$ cat src/rtl/cam_capture.sv
// Camera byte capture: sync to VSYNC, gate HREF bytes of enabled frames; 2-cycle pin-to-output latency, no backpressure.
// Define CAM_LINE_CHECK_EN to add line-length/line-count checking reported on frame_err.
module cam_capture #(
   parameter int H_BYTES = 640,
   parameter int V_LINES = 240
) (
   input  logic       clk,
   input  logic       reset,
   input  logic       vsync,
   input  logic       href,
   input  logic [7:0] d,
   input  logic       capture_en,
   output logic [7:0] cam_data,
   output logic       pix_valid,
   output logic       frame_done,
   output logic [7:0] frame_cnt,
   output logic       frame_err,
   output logic [1:0] FSM_state
);

   typedef enum logic [1:0] {SYNC = 2'd0, WAIT = 2'd1, ACTIVE = 2'd2, DONE = 2'd3} state_t;

   state_t     state_q, state_d;
   logic       vs1_q, vs1_d, hr1_q, hr1_d, vs_prev_q, vs_prev_d;
   logic [7:0] d1_q, d1_d;
   logic [7:0] cam_data_q, cam_data_d;
   logic       pix_valid_q, pix_valid_d;
   logic       frame_done_q, frame_done_d;
   logic [7:0] frame_cnt_q, frame_cnt_d;
   logic       vs_rise, vs_fall;

   assign vs_rise = vs1_q & ~vs_prev_q;
   assign vs_fall = ~vs1_q & vs_prev_q;

   always_comb begin
      vs1_d        = vsync;
      hr1_d        = href;
      d1_d         = d;
      vs_prev_d    = vs1_q;
      state_d      = state_q;
      cam_data_d   = cam_data_q;
      pix_valid_d  = 1'b0;
      frame_done_d = 1'b0;
      frame_cnt_d  = frame_cnt_q;
      case (state_q)
         SYNC:   if (vs1_q) state_d = WAIT;
         WAIT:   if (vs_fall && capture_en) state_d = ACTIVE;
         ACTIVE: begin
            // A byte arriving with the vsync edge is dropped so frame_done never overlaps pix_valid.
            if (vs_rise) begin
               state_d      = DONE;
               frame_done_d = 1'b1;
               frame_cnt_d  = frame_cnt_q + 8'd1;
            end else if (hr1_q) begin
               pix_valid_d = 1'b1;
               cam_data_d  = d1_q;
            end
         end
         DONE:    state_d = WAIT;
         default: state_d = SYNC;
      endcase
   end

   always_ff @(posedge clk or negedge reset) begin
      if (!reset) begin
         state_q      <= SYNC;
         vs1_q        <= 1'b0;
         hr1_q        <= 1'b0;
         d1_q         <= 8'd0;
         vs_prev_q    <= 1'b0;
         cam_data_q   <= 8'd0;
         pix_valid_q  <= 1'b0;
         frame_done_q <= 1'b0;
         frame_cnt_q  <= 8'd0;
      end else begin
         state_q      <= state_d;
         vs1_q        <= vs1_d;
         hr1_q        <= hr1_d;
         d1_q         <= d1_d;
         vs_prev_q    <= vs_prev_d;
         cam_data_q   <= cam_data_d;
         pix_valid_q  <= pix_valid_d;
         frame_done_q <= frame_done_d;
         frame_cnt_q  <= frame_cnt_d;
      end
   end

`ifdef CAM_LINE_CHECK_EN
   localparam logic [10:0] H_CNT = 11'(H_BYTES);
   localparam logic [8:0]  V_CNT = 9'(V_LINES);

   logic        hr_prev_q, hr_prev_d;
   logic [10:0] byte_cnt_q, byte_cnt_d;
   logic [8:0]  line_cnt_q, line_cnt_d;
   logic        line_bad_q, line_bad_d;
   logic        frame_err_q, frame_err_d;
   logic        line_end, frame_bad;

   always_comb begin
      line_end    = hr_prev_q & ~hr1_q;
      hr_prev_d   = hr1_q;
      byte_cnt_d  = byte_cnt_q;
      line_cnt_d  = line_cnt_q;
      line_bad_d  = line_bad_q;
      frame_err_d = frame_err_q;
      if (state_q == ACTIVE) begin
         if (hr1_q) byte_cnt_d = byte_cnt_q + 11'd1;
         if (line_end) begin
            byte_cnt_d = 11'd0;
            line_cnt_d = line_cnt_q + 9'd1;
            if (byte_cnt_q != H_CNT) line_bad_d = 1'b1;
         end
      end else if (state_q == DONE) begin
         byte_cnt_d = 11'd0;
         line_cnt_d = 9'd0;
         line_bad_d = 1'b0;
      end
      // A nonzero byte count at the vsync edge means the last line was cut short.
      frame_bad = line_bad_d | (byte_cnt_d != 11'd0) | (line_cnt_d != V_CNT);
      if (state_q == ACTIVE && vs_rise) frame_err_d = frame_bad;
   end

   always_ff @(posedge clk or negedge reset) begin
      if (!reset) begin
         hr_prev_q   <= 1'b0;
         byte_cnt_q  <= 11'd0;
         line_cnt_q  <= 9'd0;
         line_bad_q  <= 1'b0;
         frame_err_q <= 1'b0;
      end else begin
         hr_prev_q   <= hr_prev_d;
         byte_cnt_q  <= byte_cnt_d;
         line_cnt_q  <= line_cnt_d;
         line_bad_q  <= line_bad_d;
         frame_err_q <= frame_err_d;
      end
   end

   assign frame_err = frame_err_q;
`else
   assign frame_err = 1'b0;
`endif

   assign cam_data   = cam_data_q;
   assign pix_valid  = pix_valid_q;
   assign frame_done = frame_done_q;
   assign frame_cnt  = frame_cnt_q;
   assign FSM_state  = state_q;

endmodule

$ cat config.mk
export PLATFORM = asap7
export DESIGN_NAME = cam_capture
export DESIGN_NICKNAME = d
export VERILOG_FILES = /design/src/rtl/cam_capture.sv
export SDC_FILE = /design/constraint.sdc
export NUM_CORES = 1
export LEC_CHECK = 0
export BUFFER_PORTS_ARGS = -buffer_cell BUFx2_ASAP7_75t_R
export CORE_MARGIN = 0.75
export CORE_UTILIZATION = 45
export CORNER = TC
export DETAILED_ROUTE_END_ITERATION = 8
export PLACE_DENSITY = 0.7
export SYNTH_ARGS = -nofsm -noshare
export SYNTH_HDL_FRONTEND = slang
export SYNTH_SLANG_ARGS = --single-unit
export TNS_END_PERCENT = 1
$ cat constraint.sdc
# times in ps, capacitances in fF
create_clock -name clk -period 610 [get_ports clk]
set_clock_uncertainty 10 [all_clocks]
set_input_delay 61 -clock clk [delete_from_list [all_inputs] [get_ports clk]]
set_output_delay 61 -clock clk [all_outputs]
set_load 5 [all_outputs]
# [Word-level counts from Yosys, hierarchy flattened]
# Index checks and enable logic that the tools add are counted.
[op_classes] bitwise_logic=5 add_sub_neg=1 eq_ne=6 n_mux=9 reduce_logical=5
[op_table] op="$add 8x1->8 const B" count=1
[op_table] op="$pmux 2 s4" count=1
[op_table] op="$mux 2" count=3
[op_table] op="$ne 2x2->1 const B" count=3
[op_table] op="$reduce_and 3->1" count=2
[op_table] op="$mux 1" count=5
[op_table] op="$eq 2x2->1 const B" count=2
[op_table] op="$not 1->1" count=3
[op_table] op="$and 1x1->1" count=2
[op_table] op="$eq 2x1->1 const B" count=1
[op_table] op="$logic_not 2->1" count=1
[op_table] op="$reduce_and 2->1" count=1
[op_table] op="$logic_and 1x1->1" count=1
[word_totals] word_cells=35 reg_bits=31

# [Depth between registers and ports, before layout]
# Gate-level depths: netlist (run 1).
[logic_depth] ltp_word=5 mapped_depth=5 depth_no_buf=4

# [Worst setup path before layout (run 1)]
# OpenSTA, ideal clock, no wires.
[synth_path] path_kind="reg-to-reg" start="reg state_q[0], in the netlist FSM_state[0]" end="reg frame_cnt_q[6], in the netlist frame_cnt[6]" setup_slack_ps=345.7 synth_period_minus_slack_ps=264.3 arrival_time_ps=226.4 n_path_buf=1 path_stages_with_launch=6 cell_sequence="DFFASRHQNx1 -> INVx2 -> OR5x1 -> BUFx3 -> OR5x1 -> XNOR2x1"
[synth_between] elab_chain_len=2
[synth_lines] element="start, declared" line_no="23" text="state_t state_q, state_d;"
[synth_lines] element="start signal, assigned" line_no="76" text="state_q <= state_d;"
[synth_lines] element="$eq 2x2->1" line_no="45" text="case (state_q)"
[synth_lines] element="$reduce_and 2->1 (no line)"
[synth_lines] element="end signal, assigned" line_no="84" text="frame_cnt_q <= frame_cnt_d;"
[synth_lines] element="end, declared" line_no="29" text="logic [7:0] frame_cnt_q, frame_cnt_d;"
# No other way between the ends.
# A chain may end at the register's enable or synchronous reset.

# [Worst setup path in the final report (run 1)]
[layout_path] start="reg frame_cnt_q[0], in the netlist frame_cnt[0]" end="reg frame_cnt_q[6], in the netlist frame_cnt[6]"
[layout_between] elab_chain_len=1
[layout_lines] element="$add 8x1->8" line_no="53" text="frame_cnt_d = frame_cnt_q + 8'd1;"
# No other way between the ends.

==> results of run 1 <==
## registers in the layout, indices dropped and copies added, names as in the netlist
name / count
frame_done: 1
hr1_q: 1
d1_q: 8
vs_prev_q: 1
vs1_q: 1
FSM_state: 2
frame_cnt: 8
pix_valid: 1
cam_data: 8
## stage by stage
| step | area, um2 | utilization (%) | worst slack, ps | instances |
|---|---|---|---|---|
| 3_3_place_gp | 22.4 | 57.6 | 347 | 206 |
| 3_5_place_dp | 22.4 | 57.6 | 340 | 206 |
| 2_1_floorplan | 19.0 | - | 346 | 132 |
| 5_1_grt | 24.1 | 62.0 | 332 | 224 |
| 6_report | 24.1 | 62.0 | 339 | 224 |
| 4_1_cts | 24.1 | 62.0 | 340 | 224 |
## path summary, 6_finish.rpt
path                         startpoint            to  slack [ps]  depth (start not counted)
setup / recovery           frame_cnt[0]  frame_cnt[6]         339                          4
hold / removal                     d[5]       d1_q[5]          12                          2
setup reg to reg           frame_cnt[0]  frame_cnt[6]         339                          4
hold reg to reg             cam_data[5]   cam_data[5]          46                          1
max in group asynchronous         reset   cam_data[0]         541                          1
min in group asynchronous         reset  frame_cnt[5]          17                          1
## area by class of cell
type | count | share of cell area (%)
clock buffer | 8 | 4.05
tap | 46 | 5.57
tie | 32 | 5.81
multi-input combinational | 41 | 18.6
timing repair buffer | 42 | 12.7
sequential | 31 | 48.8
inverter | 24 | 4.48
## layer usage
layer	wire length [um]	up-vias
M3	134	70
M1	-	429
M5	17	0
M4	33	19
M7	0	-
M2	89	625
M6	0	0
## placed cells by master (no fill, tap or decap), types with 3 or more instances in the layout
cell / count
AOI21x1: 9
AND3x1: 8
BUFx10: 3
XNOR2x2: 4
AND2x2: 3
DFFASRHQNx1: 31
TIEHIx1: 31
BUFx2: 47
INVx1: 22
AO21x1: 3
## worst register-to-register path, delay by kind of cell (launching register included)
| kind | cells | stage delay (ps) |
|---|---|---|
| AND/OR/NAND/NOR | 3 | 156 |
| flip-flops | 1 | 72 |
| XOR/XNOR | 1 | 14 |
## power by group
| group | total (mW) | switching [mW] | internal (mW) |
|---|---|---|---|
| clock network | 0.0493 | 0.0206 | 0.0288 |
| logic | 0.0319 | 0.0202 | 0.0116 |
| registers | 0.0592 | 0.00549 | 0.0537 |
## cells by family after synthesis
kind of cell	Yosys count
buf+inv	28
other cells	2
xor+xnor	6
compound gates	14
flops	31
simple gates	21
==> metrics list, run 1 <==
* GRT Residual Overflow: 0
- Subtracting the final worst setup slack from the clock period gives 271 ps.
- Max IR drop VDD: 1700 uV
* Worst hold-check slack: 12.2 ps
- Register area share after synthesis: 66.3%
* Peak-usage layer in the global routing report: M3
- Top cells by instance count after synthesis: 31 x DFFASRHQNx1, 22 x INVx1, 9 x AOI21x1
- The most common cell in the synthesized netlist is DFFASRHQNx1.
- The initial utilization of the core area, before any placement, comes to 45.5%.
* Outcome: finished, final reports clean
* M4 routing resource usage after global routing: 3.89%
* Number of top-level pins: 34
* Antenna Violating Nets Remaining: 0
* Share of the synthesized area in the top cell type: 66.3%
* First-pass GRT wire length: 458 um
- TritonCTS clock tree: built
- Vias per std cell: 5.10
- Vertical die dimension: 7.77 um
- By instance count, the cell type seen most on the critical path is OR5x1.
* Classification of the worst setup path: flip-flop to flip-flop
- In the final layout, flip-flops and latches occupy 11.8 um2.
- Synthesis instantiated 21 different standard cells from the library.
- The routed design has 274 um of wire.
- The largest total area in the synthesized netlist belongs to DFFASRHQNx1.
- Compound-Gate Fraction of Synth Area: 8.72%
* Final Setup Violations: 0
- Hold crit path type: primary input to flip-flop
- The cell count after synthesis came out at 102.
* Area of the multi-input gates: 4.49 um2
- Routability-driven placement finished with a final weighted congestion of 0.517.
* Proportion of layout cells with a drive suffix above 1: 34.3%
* Average size of a mapped cell: 0.174 um2
* # Post-CTS Setup Buffers: 0
- Post-CTS clock slew at the launch and capture registers of the worst setup and hold paths: 31 ps
- Critical Path Sink Type: flip-flop
* Growth of design area from synthesis to finish: 36.0%
- Dominant combinational cell family by area after synthesis: simple AND/OR/NAND/NOR gates
* Maxcap violations: 0
- Die X: 7.77 um
* Via count of the first global-routing pass: 1,121
- Cell at the root of the clock tree: BUFx2
* CP startpoint kind: flip-flop
- CTS saw 31 sinks.
- In the synthesized netlist the async set-or-reset flop fraction comes to 100%.
- WP data required: 633 ps
- Top fanout value on the critical path: 7
- Dividing the detail-routed wire length by the instance count gives 1.22 um.
* Adder-cell area share of the yosys netlist: 0%
* # hold bufs at CTS: 10
- Buffers and inverters on the worst path: 0
* CTS H-Tree Depth: 2
- Overall via count from detail_route: 1,143
- The floorplan step defined a die boundary enclosing 60.4 um2.
- Fill cell instance count of the final layout: 206
* Core area: 38.9 um2
- F_max: 3690 MHz
* Normalized max-slew margin: 58.1%
- GRT Overall Usage: 6.28%
- The first TritonRoute pass finished after 2 iterations.
- For the final routed database, the setup TNS stands at 0 ps.
* I/O Buffers: 32
- Global routing consumed, on the M2 layer, 11.7% of the routing resources.
* Slowest stage delay, CP: 72 ps
* Worst Tran Pin Value: 134 ps
* M3 layer usage reported by global route: 12.1%
- Yosys attributes the largest share of cell area to DFFASRHQNx1 66%, AOI21x1 5.9%, INVx1 5.4%.
* List of cells traversed by the critical path: OR2x2, OR5x1, OR5x1, XNOR2x1
* Number of nets in the final layout: 190
- Number of design-rule violations left by the first detailed-router iteration: 27
- Power after layout: 0.140 mW
* Number of max-slew violations in the final report: 0
- For this run, the number of Yosys warnings is 1.
- Area share of and/or/nand/nor cells after synthesis: 11.0%
* Cell at the slowest stage of the critical path: DFFASRHQNx1
- After detailed routing, the number of remaining DRC violations is 0.
* HPWL reported at the end of detailed placement: 200 um
- Data on the critical path arrives at its endpoint at 293 ps.
- Of the total synthesized cell area, the portion taken by XOR and XNOR cells is 5.60%.
* Unrepaired setup endpoints after global routing: no
* Maximum clock insertion buffer count: 2
* Leakage power of the design: 15.7 nW
- Netlist area before placement: 17.7 um2
* TritonCTS Buffers: 5
- Later-pin clock latency in the skew report: 51 ps
- The number of antenna diodes in the final layout is 0.
- Primary flip-flop cell chosen by synthesis mapping: DFFASRHQNx1
- Resized cells post-CTS: 0
- The synthesized design contains 31 register bits.
* Final Hold Violating Endpoints: 0
* Largest delay share family, worst path: simple AND/OR/NAND/NOR gates
- Largest net degree at the start of global routing: 32
* Areal power density over the cells: 5820 mW/mm2
* Number of rows created at floorplan: 23
- Final Cycle Share: 44.4%
Power figures use the tool's default switching activity.
==> inputs of run 2 (changes only) <==
--- a/config.mk
+++ b/config.mk
@@ -10,7 +10,7 @@
 export CORE_UTILIZATION = 45
 export CORNER = TC
 export DETAILED_ROUTE_END_ITERATION = 8
-export PLACE_DENSITY = 0.7
+export PLACE_DENSITY = 0.73
 export SYNTH_ARGS = -nofsm -noshare
 export SYNTH_HDL_FRONTEND = slang
 export SYNTH_SLANG_ARGS = --single-unit
==> constraint.sdc (replaced) <==
# times in ps, capacitances in fF
create_clock -name clk -period 236 [get_ports clk]
set_clock_uncertainty 10 [all_clocks]
set_input_delay 23.6 -clock clk [delete_from_list [all_inputs] [get_ports clk]]
set_output_delay 23.6 -clock clk [all_outputs]
set_load 5 [all_outputs]
==> run 2 against run 1 <==
The flow now finishes with violations (setup timing). Die area did not move. Via count rose by 8.6%. Power rose to 2.5 times the previous value. Non-clock buffer count rose by 33. Wire length rose by 9.9%. Fmax rose by 12%. Worst hold slack got worse by 3.2 ps. Sequential cell count did not move. Register-to-register slack got worse by 340 ps. Sequential power rose to 2.6 times the previous value. Critical path type unchanged. Highest routed layer unchanged.
==> metrics list, run 2 (synthesis gave the netlist of run 1 again) <==
- The overall overflow remaining after global route is 0 (unchanged).
* Reg-to-reg slack, setup: -6 ps (-345 ps)
- HPWL reported at the end of detailed placement: 213 um (+6.4%)
- DR DRC count: 0 (unchanged)
- Vias per std cell: 4.83 (-5.4%)
* Routed wirelength normalized by instance count: 1.17 um (-4.3%)
* WP data required: 261 ps (-372 ps)
- Final-layout setup total negative slack: -11.6 ps (-11.6 ps)
* Starting Density: 45.5% (unchanged)
- Commonest non-fill, non-tap cell in the layout: BUFx2
- Normalized max-slew margin: 58.6% (+0.50 points)
- Classification of the worst setup path: flip-flop to flip-flop
- The total track usage was 7.17% (+0.89 points).
- The TritonCTS buffer count came to 5 (unchanged).
* R2R Path End: frame_cnt[4]
* Critical Path Sink Type: flip-flop
- Sum of routed wire segments on M2: 102 um (+15%)
- The worst path setup slack after routing is -5.81 ps (-345 ps).
- Routed length on M3: 156 um (+16%)
- Later-pin clock latency in the skew report: 51 ps (about the same)
- CTS H-Tree Depth: 2 (unchanged)
- The total instance count after detailed placement is 215 (+4.4%).
* Post-CTS clock slew at the launch and capture registers of the worst setup and hold paths: 31 ps (about the same)
* Number of design-rule violations left by the first detailed-router iteration: 32 (+19%)
- Overall via count from detail_route: 1,241 (+8.6%)
- Final Cycle Share: 102% (+58 points)
- The core outline area came to 38.9 um2 (unchanged).
- The maximum buffer depth of the clock tree came to 2 (unchanged).
- Number of nets in the final layout: 223 (+17%)
* Number of max-slew violations in the final report: 0 (unchanged)
- Unrepaired setup endpoints after global routing: yes
* Gpl congestion: 0.503 (-2.7%)
- The leakage power is 18.6 nW (+18%).
- Vertical die dimension: 7.77 um (unchanged)
- In this run the most critical hold path is launched from d[2].
- Growth of design area from synthesis to finish: 49.5%
- Worst Tran Pin Value: 132 ps (-1.59 ps)
* Final period demand of the worst path: 242 ps (-29.0 ps)
* Top fanout value on the critical path: 6 (-1)
- The worst setup path is launched from a flip-flop.
- DRT Wirelength: 301 um (+9.9%)
* Startpoint of the lowest-slack register-to-register path: frame_cnt[0]
- CP Data Arrival Time: 267 ps (-27 ps)
- The via count of the first global-routing pass came to 1,298 (+16%).
* I/O Buffers: 32 (unchanged)
- Max IR drop VDD: 4390 uV (+160%)
* Antenna diode count: 0 (unchanged)
- The power density over the cells was 13,400 mW/mm2 (+130%).
- TritonCTS clock tree: built
- The routed length on M4 was 29 um (-12%).
- The first-pass GRT wire length came to 529 um (+16%).
- Final standard cell utilization of the core: 68.1% (+6.1 points)
- Maxcap violations: 0 (unchanged)
* Fill cell instance count of the final layout: 207 (+0.49%)
- The largest net degree at the start of global routing was 32 (unchanged).
- Detailed-routing iteration count for the pre-antenna-repair pass: 3 (+1)
* Hold crit path type: primary input to flip-flop
- Antenna Violating Nets Remaining: 0 (unchanged)
* Commonest cells after routing, fill and taps aside: 70 x BUFx2, 31 x DFFASRHQNx1, 31 x TIEHIx1
- The run finished, with violations left.
- Cell at the root of the clock tree: BUFx2
- The number of I/O pins is 34 (unchanged).
- The die width is 7.77 um (unchanged).
- Post-layout instance count excluding filler cells: 257 (+15%)
- F_max: 4140 MHz (+12%)
- The number of cells on the worst hold path is 4 (+2).
- Number of sinks driven by the clock tree: 31 (unchanged)
- Area of the die: 60.4 um2 (unchanged)
* Worst Hold Path EP: d1_q[2]
- Number of rows created at floorplan: 23 (unchanged)
- Number of cells on the worst reg-to-reg path: 4 (unchanged)
- The share of cells above drive strength 1 is 44.5% (+10 points).
- The power consumption came to 0.356 mW (+150%).
- The count of endpoints failing hold in the final timing report is 0 (unchanged).
* Violated checks: setup timing
- Final Setup Violations: 4 (+4)
[run 2: changes by cell type in the layout (fill, tap and decap cells not counted), sizes merged]
cell	delta
BUF	+32
INV	+1
[run 2: worst max path at each step]
stage | slack [ps] | cells after the start | start | endpoint
2_1_floorplan | -28 | 5 | FSM_state[0] | frame_cnt[6]
3_3_place_gp | -12 | 4 | frame_cnt[0] | frame_cnt[6]
3_5_place_dp | -15 | 4 | frame_cnt[1] | frame_cnt[6]
4_1_cts | -5 | 4 | frame_cnt[0] | frame_cnt[4]
5_1_grt | -11 | 4 | frame_cnt[1] | frame_cnt[4]
6_report | -6 | 4 | frame_cnt[0] | frame_cnt[4]
[run 2: area by class of cell]
| class | instances | area, um2 | share of cell area [%] |
|---|---|---|---|
| inverters | 24 | 1.08 | 4.07 |
| multi-input cells | 41 | 4.49 | 17.0 |
| clock inverters | 1 | 0.0729 | 0.275 |
| flip-flops and latches | 31 | 11.8 | 44.4 |
| repair buffers | 75 | 5.61 | 21.2 |
| well taps | 46 | 1.34 | 5.06 |
| tie cells | 32 | 1.40 | 5.28 |
| clock buffers | 7 | 0.744 | 2.81 |
[run 2: where the power goes]
part           leakage (nW)  switching, mW  internal [mW]
Clock                 0.964         0.0533         0.0550
Combinational          12.5         0.0563         0.0390
Sequential             5.08         0.0135          0.139
Total                  18.6          0.123          0.233
[run 2: repair_timing]
action                                  CTS  global route
hold endpoints to repair                 42             0
pin swaps                                 4             0
hold buffers                             33             0
gates cloned                              0             0
setup buffers                             1             0
gates resized for setup                   0             0
endpoints found under the setup margin    6             5
[run 2: per-stage QoR]
| step | cell area (um2) | setup slack, ps | hold slack (ps) |
|---|---|---|---|
| floorplan | 19.0 | -27.6 | -7.56 |
| global placement | 23.2 | -11.5 | 19.0 |
| detailed placement | 23.2 | -14.9 | 19.1 |
| CTS | 26.5 | -4.84 | 7.90 |
| global route | 26.5 | -10.8 | 5.49 |
| finish | 26.5 | -5.81 | 9.09 |
[run 2: metal layers]
metal | part of all wire [%] | global-route usage (%) | vias to the layer above
M6 | 0 | 0 | 0
M7 | 0 | 0 | -
M1 | - | - | 496
M4 | 9.6 | 3.89 | 23
M2 | 34 | 13.1 | 656
M3 | 52 | 15.4 | 66
M5 | 4.3 | 2.76 | 0
[run 2: worst max-delay path, stage by stage, from the launching register on]
cell         delay [ps]
DFFASRHQNx1          65
OR2x2                27
OR5x1                54
OR3x1                40
XNOR2x2              31
==> inputs of run 3 (changes only) <==
--- a/config.mk
+++ b/config.mk
@@ -7,10 +7,10 @@
 export LEC_CHECK = 0
 export BUFFER_PORTS_ARGS = -buffer_cell BUFx2_ASAP7_75t_R
 export CORE_MARGIN = 0.75
-export CORE_UTILIZATION = 45
+export CORE_UTILIZATION = 48
 export CORNER = TC
 export DETAILED_ROUTE_END_ITERATION = 8
-export PLACE_DENSITY = 0.73
+export PLACE_DENSITY = 0.77
 export SYNTH_ARGS = -nofsm -noshare
 export SYNTH_HDL_FRONTEND = slang
 export SYNTH_SLANG_ARGS = --single-unit
==> run 3 against run 2 <==
The run still ends with setup timing unresolved. Via count is 3.5% higher. Clock power up 18%. Sequential power hardly changed. Core utilization grew 6.9 points. Combinational power rose by 4.6%. Critical path type unchanged.
==> metrics list, run 3 (synthesis gave the netlist of run 1 again) <==
- Routed length on M3: 177 um (+13%)
- The end-of-flow core utilization was 75.0% (+6.9 points).
* M3 layer usage reported by global route: 17.0% (+1.7 points)
- Reg-to-reg slack, setup: -4 ps (about the same)
- The remaining antenna violation count after routing came to 0 (unchanged).
* Vias per std cell: 5.00 (+3.5%)
- The TritonCTS buffer count was 5 (unchanged).
- The total area of multi-input combinational cells is 4.49 um2 (unchanged).
- Growth of design area from synthesis to finish: 52.1%
* CP startpoint kind: flip-flop
* Classification of the worst setup path: flip-flop to flip-flop
- Number of top-level pins: 34 (unchanged)
* Cell at the root of the clock tree: BUFx2
- The M4 track demand over resource came to 3.91% (+0.023 points).
* Antenna diode count: 0 (unchanged)
- Areal power density over the cells: 14,100 mW/mm2 (+4.6%)
- For hold timing, the worst endpoint is d1_q[0].
* Outcome: finished with violations
* R2R Path End: frame_cnt[6]
- The first-pass GRT wire length is 559 um (+5.7%).
* Number of max-slew violations in the final report: 0 (unchanged)
- The leakage power came to 19.8 nW (+6.4%).
* Final Hold Violating Endpoints: 0 (unchanged)
- The critical path data arrival time is 263 ps (-4 ps).
- The total DRC errors in the routed layout was 0 (unchanged).
- The total track usage is 7.92% (+0.75 points).
- The measured slew at the worst slew-check pin is 133 ps (+0.508 ps).
* Hold path cells: 4 (unchanged)
- The count of standard-cell rows was 22 (-4.3%).
- The share of cells above drive strength 1 is 45.1% (+0.52 points).
- The routed length on M2 came to 105 um (+2.9%).
- Largest net degree at the start of global routing: 32 (unchanged)
- The source-to-sink clock delay at the later pin of the worst-skew pair came to 51 ps (about the same).
- The period utilization came to 102% (-0.63 points).
* GRT Residual Overflow: 0 (unchanged)
* M4 wirelength from detailed routing: 32 um (+10%)
- Number of nets in the final layout: 225 (+0.90%)
* Final-layout setup total negative slack: -9.23 ps (+2.33 ps)
- Detailed-routing iteration count for the pre-antenna-repair pass: 3 (unchanged)
- The initial detailed-routing violation count is 21 (-34%).
- The maximum resistive drop on vdd was 5290 uV (+20%).
- Overall via count from detail_route: 1,284 (+3.5%)
* Final period demand of the worst path: 240 ps (-1.48 ps)
- The min-delay analysis places its worst path in the category primary input to flip-flop.
- The relative slew slack is 58.5% (-0.16 points).
- In the layout the commonest cells are 68 x BUFx2, 31 x DFFASRHQNx1, 31 x TIEHIx1.
- The startpoint identified for the worst hold timing path is d[0].
- The footprint of the flip-flops and latches was 11.8 um2 (unchanged).
* Fill cell instance count of the final layout: 157 (-24%)
* WP data required: 258 ps (-3 ps)
* Via count of the first global-routing pass: 1,294 (-0.31%)
- The maximum operating frequency came to 4160 MHz (+0.61%).
- The checks that failed: setup timing.
* HPWL reported at the end of detailed placement: 215 um (+0.94%)
- Setup slack of the critical path after layout: -4.34 ps (+1.48 ps)
* Top fanout value on the critical path: 5 (-1)
* TritonCTS clock tree: built
* Startpoint of the lowest-slack register-to-register path: frame_cnt[1]
- The clock input transition at the sequential cells of the worst setup and hold paths came to 31 ps (about the same).
- The final count of negative-setup-slack endpoints is 3 (-1).
* Unrepaired setup endpoints after global routing: yes
- Gpl congestion: 0.516 (+2.6%)
- CTS H-Tree Depth: 2 (unchanged)
- Vertical die dimension: 7.58 um (-2.6%)
- The length in cells of the worst reg-to-reg path came to 4 (unchanged).
- The clock sink total was 31 (unchanged).
* Power after layout: 0.379 mW (+6.4%)
- The maximum buffer depth of the clock tree came to 2 (unchanged).
- Starting Density: 49.3% (+3.8 points)
* Die X: 7.58 um (-2.6%)
* Peak-usage layer in the global routing report: M3
- I/O Buffers: 32 (unchanged)
- The core outline area is 35.9 um2 (-7.6%).
- Commonest non-fill, non-tap cell in the layout: BUFx2
- STA classifies the critical path endpoint as a flip-flop.
* DRT Wirelength: 328 um (+9.0%)
- The post-detailed-route wirelength per cell was 1.28 um (+9.0%).
- The number of max-cap violations was 0 (unchanged).
- Area of the die: 57.4 um2 (-5.1%)
- Routing usage on M2: 14.7% (+1.7 points)
-- run 3: changes by cell type in the layout (fill, tap and decap cells not counted), sizes merged --
cell,previous run,this run
INV,25,24
BUF,82,85
-- run 3: final cells by class --
cell class,instances,share of cell area (%)
repair buffers,77,22.1
well taps,44,4.76
flip-flops and latches,31,43.6
tie cells,32,5.19
multi-input cells,41,16.7
inverters,24,4.00
clock buffers,8,3.63
-- run 3: critical path, stage by stage, from the launching register on --
cell	delay (ps)
DFFASRHQNx1	67
OR2x2	28
OR5x1	51
OR5x1	52
XNOR2x1	14
-- run 3: report_power, final --
part | leakage, nW | internal (mW) | total, mW | switching [mW]
logic | 13.4 | 0.0419 | 0.0997 | 0.0578
registers | 5.08 | 0.139 | 0.152 | 0.0131
clock network | 1.26 | 0.0744 | 0.127 | 0.0527
total | 19.8 | 0.255 | 0.379 | 0.124
-- run 3: worst max-delay path by stage --
stage                 start            to  slack [ps]  cells past startpoint
4_1_cts        frame_cnt[1]  frame_cnt[6]          -4                      4
2_1_floorplan  FSM_state[0]  frame_cnt[6]         -28                      5
6_report       frame_cnt[1]  frame_cnt[6]          -4                      4
3_5_place_dp   frame_cnt[0]  frame_cnt[6]         -14                      4
3_3_place_gp   frame_cnt[0]  frame_cnt[6]          -9                      4
5_1_grt        frame_cnt[1]  frame_cnt[6]         -10                      4
-- run 3: per-layer routing --
layer / share of wire (%) / vias up
M4: 9.8 / 20
M1: - / 500
M6: 0 / 0
M5: 3.7 / 0
M3: 54 / 71
M2: 32 / 693
M7: 0 / -
-- run 3: what timing repair did --
action	in CTS	in global routing
hold buffers	33	0
endpoints found under the setup margin	5	6
pin swaps	2	3
setup buffers	0	1
gates resized for setup	0	3
endpoints found under the hold margin	42	0
-- run 3: through the flow --
step,setup slack (ps),instances,hold WS [ps],area [um2]
final,-4.34,257,10.3,26.9
after global routing,-10.2,257,7.31,26.9
after CTS,-3.96,256,6.70,26.8
after detailed placement,-14.2,215,19.1,23.4
after global placement,-8.68,215,19.0,23.4
after floorplan,-27.6,132,-7.56,19.0
